<file path="src/rtl/seg7_scan_driver.sv">
`default_nettype none
// ============================================================================
// Module   : seg7_scan_driver
// Brief    : Time-multiplexed N-digit 7-segment driver with BCD decode,
//            leading-zero blanking, per-digit decimal point and blink.
// Revision : 1.0 - initial release
// ============================================================================
module seg7_scan_driver #(
    parameter int DIGITS       = 4,
    parameter int DIV          = 50000,
    parameter int BLINK_FRAMES = 250
) (
    input  logic                  clk,
    input  logic                  rst,
    input  logic                  en,
    input  logic [4*DIGITS-1:0]   bcd_in,
    input  logic [DIGITS-1:0]     dp_in,
    input  logic [DIGITS-1:0]     blink_mask,
    input  logic                  lzb_en,
    output logic [7:0]            seg,
    output logic [DIGITS-1:0]     an,
    output logic                  frame_tick
);

    localparam int c_PW = (DIV > 1)          ? $clog2(DIV)          : 1;
    localparam int c_IW = (DIGITS > 1)       ? $clog2(DIGITS)       : 1;
    localparam int c_BW = (BLINK_FRAMES > 1) ? $clog2(BLINK_FRAMES) : 1;

    logic [c_PW-1:0]       r_presc;
    logic [c_IW-1:0]       r_idx;
    logic [c_BW-1:0]       r_bcnt;
    logic                  r_phase;
    logic [4*DIGITS-1:0]   r_bcd;
    logic [DIGITS-1:0]     r_dp;
    logic [DIGITS-1:0]     r_blink;
    logic                  r_lzb;
    logic [7:0]            r_seg;
    logic [DIGITS-1:0]     r_an;
    logic                  r_frame_tick;

    logic                  w_slot_tick;
    logic                  w_last;
    logic                  w_frame_start;
    logic                  w_bcnt_wrap;
    logic [c_IW-1:0]       w_idx_next;
    logic                  w_phase_next;
    logic [4*DIGITS-1:0]   w_bcd_v;
    logic [DIGITS-1:0]     w_dp_v;
    logic [DIGITS-1:0]     w_blink_v;
    logic                  w_lzb_v;
    logic [DIGITS:0]       w_lead;
    logic [3:0]            w_code;
    logic [6:0]            w_hi;
    logic                  w_blank_lz;
    logic [7:0]            w_seg_next;
    logic [DIGITS-1:0]     w_an_next;

    assign w_slot_tick   = (r_presc == c_PW'(DIV - 1));
    assign w_last        = (r_idx == c_IW'(DIGITS - 1));
    assign w_frame_start = w_slot_tick && w_last;
    assign w_bcnt_wrap   = (r_bcnt == c_BW'(BLINK_FRAMES - 1));

    // The output registers load on the same edge the index/snapshot change,
    // so everything they see is the "next" view of the state.
    assign w_idx_next   = w_slot_tick ? (w_last ? '0 : r_idx + c_IW'(1)) : r_idx;
    assign w_phase_next = (w_frame_start && w_bcnt_wrap) ? ~r_phase : r_phase;
    assign w_bcd_v      = w_frame_start ? bcd_in     : r_bcd;
    assign w_dp_v       = w_frame_start ? dp_in      : r_dp;
    assign w_blink_v    = w_frame_start ? blink_mask : r_blink;
    assign w_lzb_v      = w_frame_start ? lzb_en     : r_lzb;

    // w_lead[i]: digit i and every digit above it are zero.
    always_comb begin
        w_lead         = '0;
        w_lead[DIGITS] = 1'b1;
        for (int i = DIGITS - 1; i >= 0; i--) begin
            w_lead[i] = w_lead[i+1] && (w_bcd_v[4*i +: 4] == 4'd0);
        end
    end

    assign w_code     = w_bcd_v[4*w_idx_next +: 4];
    assign w_blank_lz = w_lzb_v && (w_idx_next != '0) && w_lead[w_idx_next];

    always_comb begin
        w_hi = 7'h00;
        case (w_code)
            4'd0:    w_hi = 7'h7E;
            4'd1:    w_hi = 7'h30;
            4'd2:    w_hi = 7'h6D;
            4'd3:    w_hi = 7'h79;
            4'd4:    w_hi = 7'h33;
            4'd5:    w_hi = 7'h5B;
            4'd6:    w_hi = 7'h5F;
            4'd7:    w_hi = 7'h70;
            4'd8:    w_hi = 7'h7F;
            4'd9:    w_hi = 7'h7B;
            4'd11:   w_hi = 7'h01;
            default: w_hi = 7'h00;
        endcase
    end

    always_comb begin
        w_seg_next = {~(w_blank_lz ? 7'h00 : w_hi), ~w_dp_v[w_idx_next]};
        if (w_phase_next && w_blink_v[w_idx_next]) begin
            w_seg_next = 8'hFF;
        end
        w_an_next = ~(DIGITS'(1) << w_idx_next);
    end

    always_ff @(posedge clk) begin
        if (rst) begin
            r_presc      <= '0;
            r_idx        <= '0;
            r_bcnt       <= '0;
            r_phase      <= 1'b0;
            r_bcd        <= '0;
            r_dp         <= '0;
            r_blink      <= '0;
            r_lzb        <= 1'b0;
            r_seg        <= 8'hFF;
            r_an         <= '1;
            r_frame_tick <= 1'b0;
        end else begin
            r_presc      <= w_slot_tick ? '0 : r_presc + c_PW'(1);
            r_idx        <= w_idx_next;
            r_phase      <= w_phase_next;
            r_frame_tick <= w_frame_start;
            if (w_frame_start) begin
                r_bcnt  <= w_bcnt_wrap ? '0 : r_bcnt + c_BW'(1);
                r_bcd   <= bcd_in;
                r_dp    <= dp_in;
                r_blink <= blink_mask;
                r_lzb   <= lzb_en;
            end
            if (en) begin
                r_seg <= w_seg_next;
                r_an  <= w_an_next;
            end else begin
                r_seg <= 8'hFF;
                r_an  <= '1;
            end
        end
    end

    assign seg        = r_seg;
    assign an         = r_an;
    assign frame_tick = r_frame_tick;

endmodule
`default_nettype wire

</file>
<file path="config.mk">
export PLATFORM = ihp-sg13g2
export DESIGN_NAME = seg7_scan_driver
export DESIGN_NICKNAME = d
export VERILOG_FILES = /design/src/rtl/seg7_scan_driver.sv
export SDC_FILE = /design/constraint.sdc
export NUM_CORES = 1
export LEC_CHECK = 0
export BUFFER_PORTS_ARGS = -buffer_cell sg13g2_buf_4
export CAP_MARGIN = 10
export CORE_MARGIN = 30
export CORE_UTILIZATION = 30
export DETAILED_ROUTE_END_ITERATION = 10
export GPL_TIMING_DRIVEN = 1
export PLACE_DENSITY = 0.55
export SETUP_SLACK_MARGIN = 0.3
export SYNTH_ARGS = -nofsm -noshare
export SYNTH_HDL_FRONTEND = slang
export SYNTH_SLANG_ARGS = --single-unit
</file>
<file path="constraint.sdc">
create_clock -name clk -period 2.1 [get_ports clk]
set_input_delay 0.105 -clock clk [delete_from_list [all_inputs] [get_ports clk]]
set_output_delay 0.105 -clock clk [all_outputs]
set_load 0.1 [all_outputs]
</file>
# After elaboration in Yosys (flattened, before gate mapping)
# Memories as Yosys holds them, arrays and structs flattened.
# Index checks and enable logic that the tools add are counted.
[word_totals] mem_bits_ro=112 register_bits=65 latch_bits=0 memories=1 elab_cells=58 ramBits=0
[op_classes] n_div=0 multipliers=0 bitwise=5 n_shift=2 n_lt_le_gt_ge=2 addsub=3 n_eq_ne=3 n_reduce_logical=16 muxes=15
[memory_table] name="(name not given)" depth=16 width=7 rd=1 rd_ports_with_merged_regs=0 write_ports=0 line="86" source="case (w_code)"
[op_table] op="16-bit by 1-bit adder with 16-bit output (second input constant)" n=1
[op_table] op="16-bit == test (second input constant)" n=1
[op_table] op="4-bit logical NOT" n=4
[op_table] op="16-bit 2-to-1 mux" n=1
[op_table] op="16-bit by 5-bit variable part select with 4-bit output" n=1
[op_table] op="8-bit by 1-bit adder with 8-bit output (second input constant)" n=1
[op_table] op="8-bit == test (second input constant)" n=1
[op_table] op="1-bit logical AND" n=8
[op_table] op="4-bit 2-to-1 mux" n=2
[op_table] op="8-bit 2-to-1 mux" n=1
[op_table] op="7-bit 2-to-1 mux" n=1
[op_table] op="7-bit NOT" n=1
[op_table] op="1-bit binary-select mux with 2-bit select" n=3
[op_table] op="1-bit 2-to-1 mux" n=5
[op_table] op="2-bit by 4-bit < comparator with 1-bit output (second input constant)" n=1
[op_table] op="2-bit 2-to-1 mux" n=2
[op_table] op="4-bit NOT" n=1
[op_table] op="2-bit OR reduction" n=2
[op_table] op="1-bit by 2-bit left shift with 4-bit output (first input constant)" n=1
[op_table] op="2-bit by 3-bit < comparator with 1-bit output (second input constant)" n=1
[op_table] op="1-bit NOT" n=3
[op_table] op="3-bit OR reduction" n=1
[op_table] op="2-bit by 1-bit adder with 2-bit output (second input constant)" n=1
[op_table] op="2-bit == test (second input constant)" n=1
[op_table] op="2-bit nonzero test" n=1

# Logic depth before layout (Yosys ltp)
# Gate-level depths: netlist of run 1.
[logic_depth] depth_word=12 ltp_mapped=11 ltp_nobuf=8

# Worst setup path before layout of run 1
# No wires, ideal clock.
[synth_timing] path_type="reg2reg" start="reg r_presc[1]" end="reg r_seg[6] (netlist: seg[6])" setup_ns=0.120 t_arrival_ns=1.451 path_slack_ns=0.529 synth_period_minus_slack_ns=1.571 stages_incl_launch_ff=12 n_path_buf=3 cell_sequence="dfrbpq_1 > and4_1 > and4_1 > buf_2 > and2_1 > buf_4 > mux2_1 > a21o_1 > buf_4 > xnor2_1 > a22oi_1 > nand2b_1"
[synth_between] elab_chain_cells=12
[synth_lines] item="from (decl)" line="29" source="logic [c_PW-1:0] r_presc;"
[synth_lines] item="from (signal assigned)" line="124" source="r_presc <= w_slot_tick ? '0 : r_presc + c_PW'(1);"
[synth_lines] item="16-bit == test *" line="58" source="assign w_slot_tick = (r_presc == c_PW'(DIV - 1));"
[synth_lines] item="parallel branches: the longest is 11 deep, another holds memory 16 x 7 bit"
[synth_lines] item="to (signal assigned)" line="136" source="r_seg <= w_seg_next;"
[synth_lines] item="to (decl)" line="37" source="logic [7:0] r_seg;"
# Mark *: on every way between the ends. The select of a mux whose other input is x is not followed.
# A chain may end at the register's enable or synchronous reset.

# Worst setup path after layout of run 1
[layout_timing] start="reg r_presc[3]" end="reg r_seg[4] (netlist: seg[4])"
# Same word-level chain as after synthesis.

==> reports/metrics.cfg, run 1 <==
[outcome]
status=complete, but fails checks
failing_checks=max-fanout violations

[timing]
maxClockFrequency_mhz=585
final.min_clock_period_ps=1710
timing.final.max_slew_violations=0
final-setup-viol-count=0
drv_fanout=1
final.period_utilization_pct=81.3
setup_repair_after_global_routing_missed_its_margin=true
finalHoldViolCount=0
setup_tns_ps=0
relSlewSlack_pct=88.9
timing_worst_slew_pin_value_ps=279
hold_slack_ps=90.9
timing.clock.skew_ps=4.41

[route]
post_drt_via_cell_ratio=5.11
first_iter_violations=100
firstDrtPassIters=4
postRouteAntennaNets=0
num_vias=2779
average_wire_per_standard_cell_um=21.5
route.final.wire_length_mm=11.7
drc_errors=0

[clock_tree]
cts-htree-levels=4
cts_root_buffer=sg13g2_buf_8
clk_pin_slew_worst_paths_ps=30
cts_buffer_depth=2
clock_sink_count=65
clk_latency_ps=290
tritoncts.num_buffers=17
cts_tree=built

[job]
timing.max_cap.violations=0

[grt]
grt_overflow_total=0
grt_util_all_layers_pct=3.83
pin_count_of_the_biggest_net_entering_global_routing=17
grt_first_pass_wirelength_mm=17.9
grt_antenna_before_repair=0
first_global_vias=2862

[synth]
synth.yosys.seq_area_share_pct=51.8
mappedNetlistArea_um2=6150
syn_avg_cell_area_um2=17.2
synth.ff_latch_count=65
ys_warn_count=1
syn_inst=358
synthDistinctLibCells=33

[critical_path]
worstSetupPathType=flop to flop
rrSetupSlack_ps=390
arrival_ps=1880
worst-path-max-fanout=8
worst_setup_path_start_kind=flop
timing.critical_path.required_ps=2270
critical_path.endpoint_type=flop

[pwr]
internal_power_mw=2.90
power_frac_seq_pct=48.7
clkPwrFrac_pct=47.1
reported_leakage_power_nw=759
pwr_density_cell_nw_per_um2=400
share_comb_of_total_power_pct=4.2
design_power_total_mw=3.45
switching_power_uw=547
vdd_ir_drop_max_v=0.0112
power_switching_share_pct=15.8

[layout]
num_antenna_cells=0
layout.cells.most_common_list=73 x sg13g2_nand2_1, 65 x sg13g2_tiehi, 61 x sg13g2_dfrbpq_1, 42 x sg13g2_buf_1, 40 x sg13g2_buf_4
area.growth.synth_to_final_pct=40.4
most_frequent_standard_cell_in_the_layout_excluding_fill_and_tap_cells=sg13g2_nand2_1
numnets_final=559
drive_above_1_share_pct=13.4
utilization_pct=43.3
fin_area_um2=8630

[die]
design.die.area_um2=41300
design.core.area_um2=19900
tapcell.inserted=0
floorplan.initialDensity_pct=30.8
fp-row-count=37
die_x_um=203
die_height_um=203
ioPinCount=41

[placement]
dpl_cell_area_um2=7220
hpwlAfterDp_mm=9.09
routabilityCongestion=0.493
buffer_ports.inserted=40

[worst_hold_path]
min_path_type=input pin to flop

-- registers in the layout, indices dropped and copies added (netlist names) --
register / flops
an: 4
r_presc: 16
r_lzb: 1
r_dp: 4
r_phase: 1
r_blink: 4
r_bcd: 16
seg: 8
frame_tick: 1
r_idx: 2
r_bcnt: 8
-- routing by layer --
metal	part of all wire (%)	GRT usage [%]	wire (µm)
Metal5	0	0	0
Metal3	43	6.21	4980
Metal2	56	9.47	6560
Metal4	1.2	0	144
-- power groups by stage --
stage / sequential [mW] / clock [mW] / combinational (mW)
after floorplan: 1.72 / 0 / 0.0293
after global placement: 1.69 / 0 / 0.113
after detailed placement: 1.69 / 0 / 0.114
after CTS: 1.68 / 1.65 / 0.144
after global routing: 1.68 / 1.70 / 0.158
final: 1.68 / 1.62 / 0.146
-- stage by stage --
step,std cells,worst slack (ps)
2_1_floorplan,422,529
3_3_place_gp,468,204
3_5_place_dp,468,166
4_1_cts,526,301
5_1_grt,544,289
6_report,544,392
-- kinds of logic (layout without fill, tap and decap cells) --
family                 Yosys count  count (layout)  share of synthesized area [%]
AO/OA/AOI/OAI                   45              45                           6.96
XOR/XNOR                        26              26                           6.14
buffers and inverters           26             148                           3.22
flip-flops                      65              65                           51.8
multiplexers                    20              20                           7.85
other                            1              65                          0.118
AND/OR/NAND/NOR                175             175                           23.9
-- critical path, stage by stage (launching register included) --
cell             delay, ps
sg13g2_dfrbpq_2        200
sg13g2_and4_2          210
sg13g2_and4_2          220
sg13g2_buf_1            90
sg13g2_a22oi_1          60
sg13g2_nor3_1          200
sg13g2_nand4_1         140
sg13g2_buf_1           170
sg13g2_nor3_1          160
sg13g2_nand2_1          80
sg13g2_nand4_1          50
-- worst paths after layout --
check	startpoint	to	depth (start not counted)
setup reg to reg	r_presc[3]	seg[4]	10
hold / removal	rst	an[2]	3
hold reg to reg	r_presc[0]	r_presc[0]	1
setup / recovery	r_presc[3]	seg[4]	10
-- area by class of cell --
| class | count | area [µm²] |
|---|---|---|
| clock buffer | 17 | 749 |
| sequential | 65 | 3190 |
| fill | 1210 | 11300 |
| clock inverter | 15 | 81.6 |
| multi-input combinational | 266 | 2770 |
| timing repair buffer | 110 | 1340 |
| tie | 65 | 472 |
| inverter | 6 | 32.7 |
-- timing repair --
action	4_1_cts	5_1_grt
resized for setup	5	7
setup buffers	1	18
pin swaps	2	8
hold endpoints to repair	25	0
hold buffers	25	0
setup endpoints to repair	7	10
-- cell usage after synthesis --
cell | instances | area [µm²]
sg13g2_and4_1 | 7 | 102
sg13g2_nand2_2 | 1 | 10.9
sg13g2_buf_4 | 2 | 29.0
sg13g2_nand4_1 | 5 | 54.4
sg13g2_a21o_1 | 1 | 12.7
sg13g2_nor4_1 | 4 | 43.5
sg13g2_and3_2 | 1 | 12.7
sg13g2_and2_1 | 6 | 54.4
sg13g2_nand3b_1 | 1 | 12.7
sg13g2_buf_2 | 3 | 27.2
sg13g2_inv_1 | 6 | 32.7
sg13g2_nor4_2 | 1 | 21.8
sg13g2_a21oi_1 | 31 | 281
sg13g2_buf_1 | 15 | 109
sg13g2_nand2_1 | 73 | 530
sg13g2_nor2_1 | 38 | 276
sg13g2_xnor2_1 | 13 | 189
sg13g2_nor3_1 | 3 | 27.2
sg13g2_xor2_1 | 13 | 189
sg13g2_a22oi_1 | 3 | 32.5
sg13g2_nand3_1 | 13 | 118
sg13g2_dfrbpq_1 | 65 | 3180
sg13g2_nor2b_1 | 9 | 81.6
sg13g2_a221oi_1 | 1 | 14.5
sg13g2_and3_1 | 1 | 12.7
sg13g2_or4_1 | 1 | 14.5
sg13g2_o21ai_1 | 8 | 72.6
sg13g2_tiehi | 1 | 7.26
sg13g2_mux2_1 | 14 | 254
sg13g2_nand2b_1 | 8 | 72.6
sg13g2_mux4_1 | 6 | 229
sg13g2_a21oi_2 | 1 | 14.5
sg13g2_or2_1 | 3 | 27.2
Power figures use the tool's default switching activity.
==> run 2, diff against run 1 <==
--- a/config.mk
+++ b/config.mk
@@ -11,7 +11,7 @@
 export CORE_UTILIZATION = 30
 export DETAILED_ROUTE_END_ITERATION = 10
 export GPL_TIMING_DRIVEN = 1
-export PLACE_DENSITY = 0.55
+export PLACE_DENSITY = 0.57
 export SETUP_SLACK_MARGIN = 0.3
 export SYNTH_ARGS = -nofsm -noshare
 export SYNTH_HDL_FRONTEND = slang
==> constraint.sdc (replaced) <==
create_clock -name clk -period 1.4 [get_ports clk]
set_input_delay 0.07 -clock clk [delete_from_list [all_inputs] [get_ports clk]]
set_output_delay 0.07 -clock clk [all_outputs]
set_load 0.1 [all_outputs]
==> reports/metrics.cfg, run 2 (synthesis results as in run 1) <==
[clock_tree]
clk_pin_slew_worst_paths_ps=30
clock_sink_count=65
cts-htree-levels=4
cts_buffer_depth=2
cts_root_buffer=sg13g2_buf_8
tritoncts.num_buffers=17
clk_latency_ps=300
cts_tree=built

[route]
firstDrtPassIters=4
postRouteAntennaNets=0
post_drt_via_cell_ratio=5.04
first_iter_violations=126
num_vias=3126
drc_errors=0
average_wire_per_standard_cell_um=21.4
route.final.wire_length_mm=13.3

[critical_path]
worstSetupPathDepth=10
critical-path-top-delay-family=simple AND/OR/NAND/NOR gates
timing.critical_path.required_ps=1580
r2r_cell_count=10
crit_slowest_cell=sg13g2_mux4_1
crit_path_start=r_presc[3]
reg2reg_from=r_presc[3]
worstSetupPathType=flop to flop
cpPeakStageDelay_ps=240
critical_path.endpoint_type=flop
critPathBufInv=3
arrival_ps=1830
timing.critical_path.cells=and4_1 > buf_1 > and4_2 > buf_8 > mux2_1 > mux4_1 > buf_2 > nor2b_1 > o21ai_1 > nand3_1
worst_setup_path_start_kind=flop
worst-path-max-fanout=6

[pwr]
switching_power_uw=855
vdd_ir_drop_max_v=0.0141
pwr_density_cell_nw_per_um2=528
power_frac_seq_pct=48.2
share_comb_of_total_power_pct=4.6
power_switching_share_pct=16.4
reported_leakage_power_nw=706
clkPwrFrac_pct=47.2
internal_power_mw=4.37

[layout]
registers_with_the_highest_flip_flop_counts=r_bcd (16), r_presc (16)
utilization_pct=49.6
numnets_final=635
most_frequent_standard_cell_in_the_layout_excluding_fill_and_tap_cells=sg13g2_buf_1
layout.cells.most_common_list=80 x sg13g2_buf_1, 65 x sg13g2_tiehi, 60 x sg13g2_dfrbpq_1, 44 x sg13g2_buf_4, 40 x sg13g2_nand2_1
drive_above_1_share_pct=28.5
num_antenna_cells=0
area.growth.synth_to_final_pct=61.0
fin_area_um2=9900
fillCellCount=1134

[grt]
first_global_vias=3158
grt_overflow_total=0
pin_count_of_the_biggest_net_entering_global_routing=17
grt_first_pass_wirelength_mm=20.0
grt_util_all_layers_pct=4.20
grt_antenna_before_repair=0

[die]
die_x_um=203
floorplan.initialDensity_pct=30.8
ioPinCount=41
design.die.area_um2=41300
die_height_um=203
tapcell.inserted=0
fp-row-count=37
design.core.area_um2=19900

[placement]
routabilityCongestion=0.493
buffer_ports.inserted=40
dpl_worst_slack_ps=-432
hpwlAfterDp_mm=9.56
dpl_cell_area_um2=7760

[timing]
timing.clock.skew_ps=5.33
final.min_clock_period_ps=1650
timing.final.max_slew_violations=0
finalWorstSetupSlack_ps=-252
timing_worst_slew_pin_value_ps=258
setup_tns_ps=-3400
maxClockFrequency_mhz=605
setup_repair_after_global_routing_missed_its_margin=true
hold_slack_ps=94.3
relSlewSlack_pct=89.7
drv_fanout=1
final-setup-viol-count=36
final.period_utilization_pct=118
finalHoldViolCount=0

[worst_hold_path]
min_path_cells=3
hold_path.startpoint=rst
min_path_type=input pin to flop

[job]
timing.max_cap.violations=0

[outcome]
status=complete, but fails checks
failing_checks=max-fanout violations, negative setup slack

[run 2: power by group through the flow]
stage	sequential [mW]	combinational, mW	clock [mW]
final	2.52	0.242	2.46
after global placement	2.54	0.183	0
after global routing	2.52	0.260	2.58
after floorplan	2.59	0.0468	0
after detailed placement	2.54	0.184	0
after CTS	2.52	0.238	2.51
[run 2: metrics by stage]
stage | power (mW) | instances
2_1_floorplan | 2.64 | 422
3_3_place_gp | 2.72 | 525
3_5_place_dp | 2.72 | 525
4_1_cts | 5.26 | 603
5_1_grt | 5.36 | 620
6_report | 5.22 | 620
[run 2: metal layers]
metal	track usage [%]	wire, µm	vias to the layer above
Metal5	0	0	-
Metal4	0.0842	404	0
Metal3	6.54	5410	78
Metal2	10.6	7470	1338
Metal1	-	-	1710
[run 2: path summary, 6_finish.rpt]
check	endpoint	slack, ps
min reg2reg	r_bcd[1]	300
max reg2reg	seg[2]	-250
max	seg[2]	-250
min	r_presc[0]	90
[run 2: worst min-delay path, cell delays in order]
cell and delay [ps]:
sg13g2_buf_4 90, sg13g2_or2_2 150, sg13g2_nor2_1 50
[run 2: final cells by class]
class / count / area, µm² / area share (%)
clock inverters: 15 / 81.6 / 0.825
multi-input cells: 266 / 3060 / 30.9
tie cells: 65 / 472 / 4.77
repair buffers: 186 / 2310 / 23.4
flip-flops and latches: 65 / 3190 / 32.3
inverters: 6 / 32.7 / 0.330
clock buffers: 17 / 749 / 7.57
[run 2: repair_timing]
item	4_1_cts	5_1_grt
gates resized for setup	33	82
endpoints found under the hold margin	25	0
hold buffers	26	0
setup endpoints to repair	59	59
setup buffers	20	17
pin swaps	13	31
==> run 3, diff against run 2 <==
--- a/config.mk
+++ b/config.mk
@@ -5,13 +5,14 @@
 export SDC_FILE = /design/constraint.sdc
 export NUM_CORES = 1
 export LEC_CHECK = 0
+export ABC_AREA = 1
 export BUFFER_PORTS_ARGS = -buffer_cell sg13g2_buf_4
 export CAP_MARGIN = 10
 export CORE_MARGIN = 30
-export CORE_UTILIZATION = 30
+export CORE_UTILIZATION = 53
 export DETAILED_ROUTE_END_ITERATION = 10
 export GPL_TIMING_DRIVEN = 1
-export PLACE_DENSITY = 0.57
+export PLACE_DENSITY = 0.86
 export SETUP_SLACK_MARGIN = 0.3
 export SYNTH_ARGS = -nofsm -noshare
 export SYNTH_HDL_FRONTEND = slang
==> reports/metrics.cfg, run 3 <==
[timing]
relSlewSlack_pct=88.5
final.min_clock_period_ps=2020
timing_worst_slew_pin_value_ps=289
finalWorstSetupSlack_ps=-619
timing.final.max_slew_violations=0
drv_fanout=1
finalHoldViolCount=0
setup_repair_after_global_routing_missed_its_margin=true
hold_slack_ps=51.2
final-setup-viol-count=58
timing.clock.skew_ps=9.56
maxClockFrequency_mhz=495
final.period_utilization_pct=144

[layout]
drive_above_1_share_pct=35.6
area.growth.synth_to_final_pct=66.7
num_antenna_cells=0
finish.cell_count_without_fillers=809
seqCellArea_um2=3200
fillCellCount=231
fin_area_um2=10500
registers_with_the_highest_flip_flop_counts=r_bcd (16), r_presc (16)
layout.cells.most_common_list=156 x sg13g2_buf_1, 65 x sg13g2_tiehi, 64 x sg13g2_nand2_1, 57 x sg13g2_nor2_2, 56 x sg13g2_dfrbpq_1
most_frequent_standard_cell_in_the_layout_excluding_fill_and_tap_cells=sg13g2_buf_1
utilization_pct=91.2
multiInputGateArea_um2=3180
numnets_final=824

[critical_path]
arrival_ps=2230
worst-path-max-fanout=7
rrSetupSlack_ps=-620
critPathBufInv=5
reg2reg_from=r_presc[6]
worstSetupPathType=flop to flop
timing.critical_path.mode_cell=sg13g2_nor2_2
worst_setup_path_start_kind=flop
capturing_element_of_the_worst_setup_path=seg[3]
critical_path.reg2reg.endpoint=seg[3]
critical_path.endpoint_type=flop
worstSetupPathDepth=18
critical-path-top-delay-family=simple AND/OR/NAND/NOR gates
timing.critical_path.required_ps=1610
r2r_cell_count=18
crit_slowest_cell=sg13g2_dfrbpq_2
crit_path_start=r_presc[6]
timing.critical_path.cells=inv_2 > nor2_2 > nand2_2 > nor2_2 > nand3_1 > buf_2 > nor2_2 > nand2_2 > buf_8 > buf_16 > inv_8 > nand2_2 > xnor2_1 > nor2b_2 > nor2_2 > nand2_2 > nor2_2 > nand2_1
cpPeakStageDelay_ps=210

[die]
ioPinCount=41
fp-row-count=28
floorplan.initialDensity_pct=54.7
design.die.area_um2=28500
design.core.area_um2=11500
die_x_um=169
tapcell.inserted=0
die_height_um=169

[synth]
yosys-top-cells-area=sg13g2_dfrbpq_1 51%, sg13g2_nand2_1 13%, sg13g2_nor2_1 10%
primary_ff_master_synth=sg13g2_dfrbpq_1
mappedNetlistArea_um2=6280
yosysMostFrequentCell=sg13g2_nand2_1
synth_top_cells_by_count=109 x sg13g2_nand2_1, 87 x sg13g2_nor2_1, 65 x sg13g2_dfrbpq_1
ys_warn_count=1
syn_inst=457
synth.ff_latch_count=65
syn_avg_cell_area_um2=13.7
synth.yosys.seq_area_share_pct=50.7
synth.largest_area_cell=sg13g2_dfrbpq_1
synthDistinctLibCells=26
synthDominantCellAreaShare_pct=50.7

[clock_tree]
tritoncts.num_buffers=17
clock_sink_count=65
cts-htree-levels=4
clk_pin_slew_worst_paths_ps=40
cts_tree=built
clk_latency_ps=340
cts_buffer_depth=2
cts_root_buffer=sg13g2_buf_4

[grt]
grt_overflow_total=0
grt_first_pass_wirelength_mm=28.5
first_global_vias=4166
pin_count_of_the_biggest_net_entering_global_routing=17
grt_antenna_before_repair=0
grt_util_all_layers_pct=8.82

[route]
metal3_wirelength_mm=8.92
firstDrtPassIters=5
average_wire_per_standard_cell_um=32.3
wirelength_metal2_mm=11.8
post_drt_via_cell_ratio=6.41
dr_wl_metal4_mm=5.30
route.final.wire_length_mm=26.1
drc_errors=0
postRouteAntennaNets=0
first_iter_violations=571
num_vias=5183

[placement]
place_inst=677
buffer_ports.inserted=40
dpl_cell_area_um2=8310
hpwlAfterDp_mm=10.3
routabilityCongestion=0.500

[outcome]
status=complete, but fails checks
failing_checks=max-fanout violations, negative setup slack

[job]
timing.max_cap.violations=0

[pwr]
pwr_density_cell_nw_per_um2=407
design_power_total_mw=4.26
vdd_ir_drop_max_v=0.00521
reported_leakage_power_nw=186

[worst_hold_path]
min_path_type=input pin to flop

run 3: how the worst min path moves through the flow:
stage                     startpoint        end  cells past startpoint
after floorplan           bcd_in[12]  r_bcd[12]                      2
after global placement           rst    r_dp[3]                      2
final                     bcd_in[12]  r_bcd[12]                      4
after detailed placement         rst    r_dp[0]                      2
after CTS                 bcd_in[12]  r_bcd[12]                      4
after global routing      bcd_in[12]  r_bcd[12]                      4
run 3: final cells by class:
class | count | area share, %
clock buffer | 17 | 3.74
clock inverter | 15 | 0.780
inverter | 52 | 3.26
multi-input combinational | 326 | 30.4
sequential | 65 | 30.6
tie | 65 | 4.51
timing repair buffer | 269 | 26.8
run 3: power breakdown:
part           internal [mW]  switching [mW]
combinational         0.0685           0.129
clock                  0.894           0.668
sequential              2.49         0.00465
run 3: kinds of logic after synthesis:
kind of cell              Yosys count  share of synthesized area, %
and+or+nand+nor                   297                          38.3
other                               1                         0.116
xor gates and xnor gates            2                         0.462
DFF                                65                          50.7
buffers and inverters              65                          6.45
AOI/OAI and AO/OA                  27                          3.99
run 3: per-layer routing:
layer / vias up / GRT usage, % / part of all wire, %
Metal1: 2098 / - / -
Metal3: 663 / 10.9 / 34
Metal2: 2401 / 24.8 / 45
Metal4: 21 / 1.43 / 20
Metal5: - / 0 / 0.42
run 3: worst min-delay path, stage by stage:
cell and delay, ps:
sg13g2_buf_4 60, sg13g2_nand3_1 60, sg13g2_buf_1 90, sg13g2_a21oi_1 70
run 3: what timing repair did:
action,4_1_cts,5_1_grt
endpoints found under the setup margin,61,65
gates resized for setup,69,137
setup buffers,56,42
hold endpoints to repair,7,0
hold buffers,2,0
pin swaps,34,55
run 3: per-stage QoR:
step	setup WS, ps	setup TNS, ps
2_1_floorplan	-167	-1400
3_3_place_gp	-258	-2550
3_5_place_dp	-330	-3980
4_1_cts	-261	-4190
5_1_grt	-695	-19760
6_report	-619	-16990
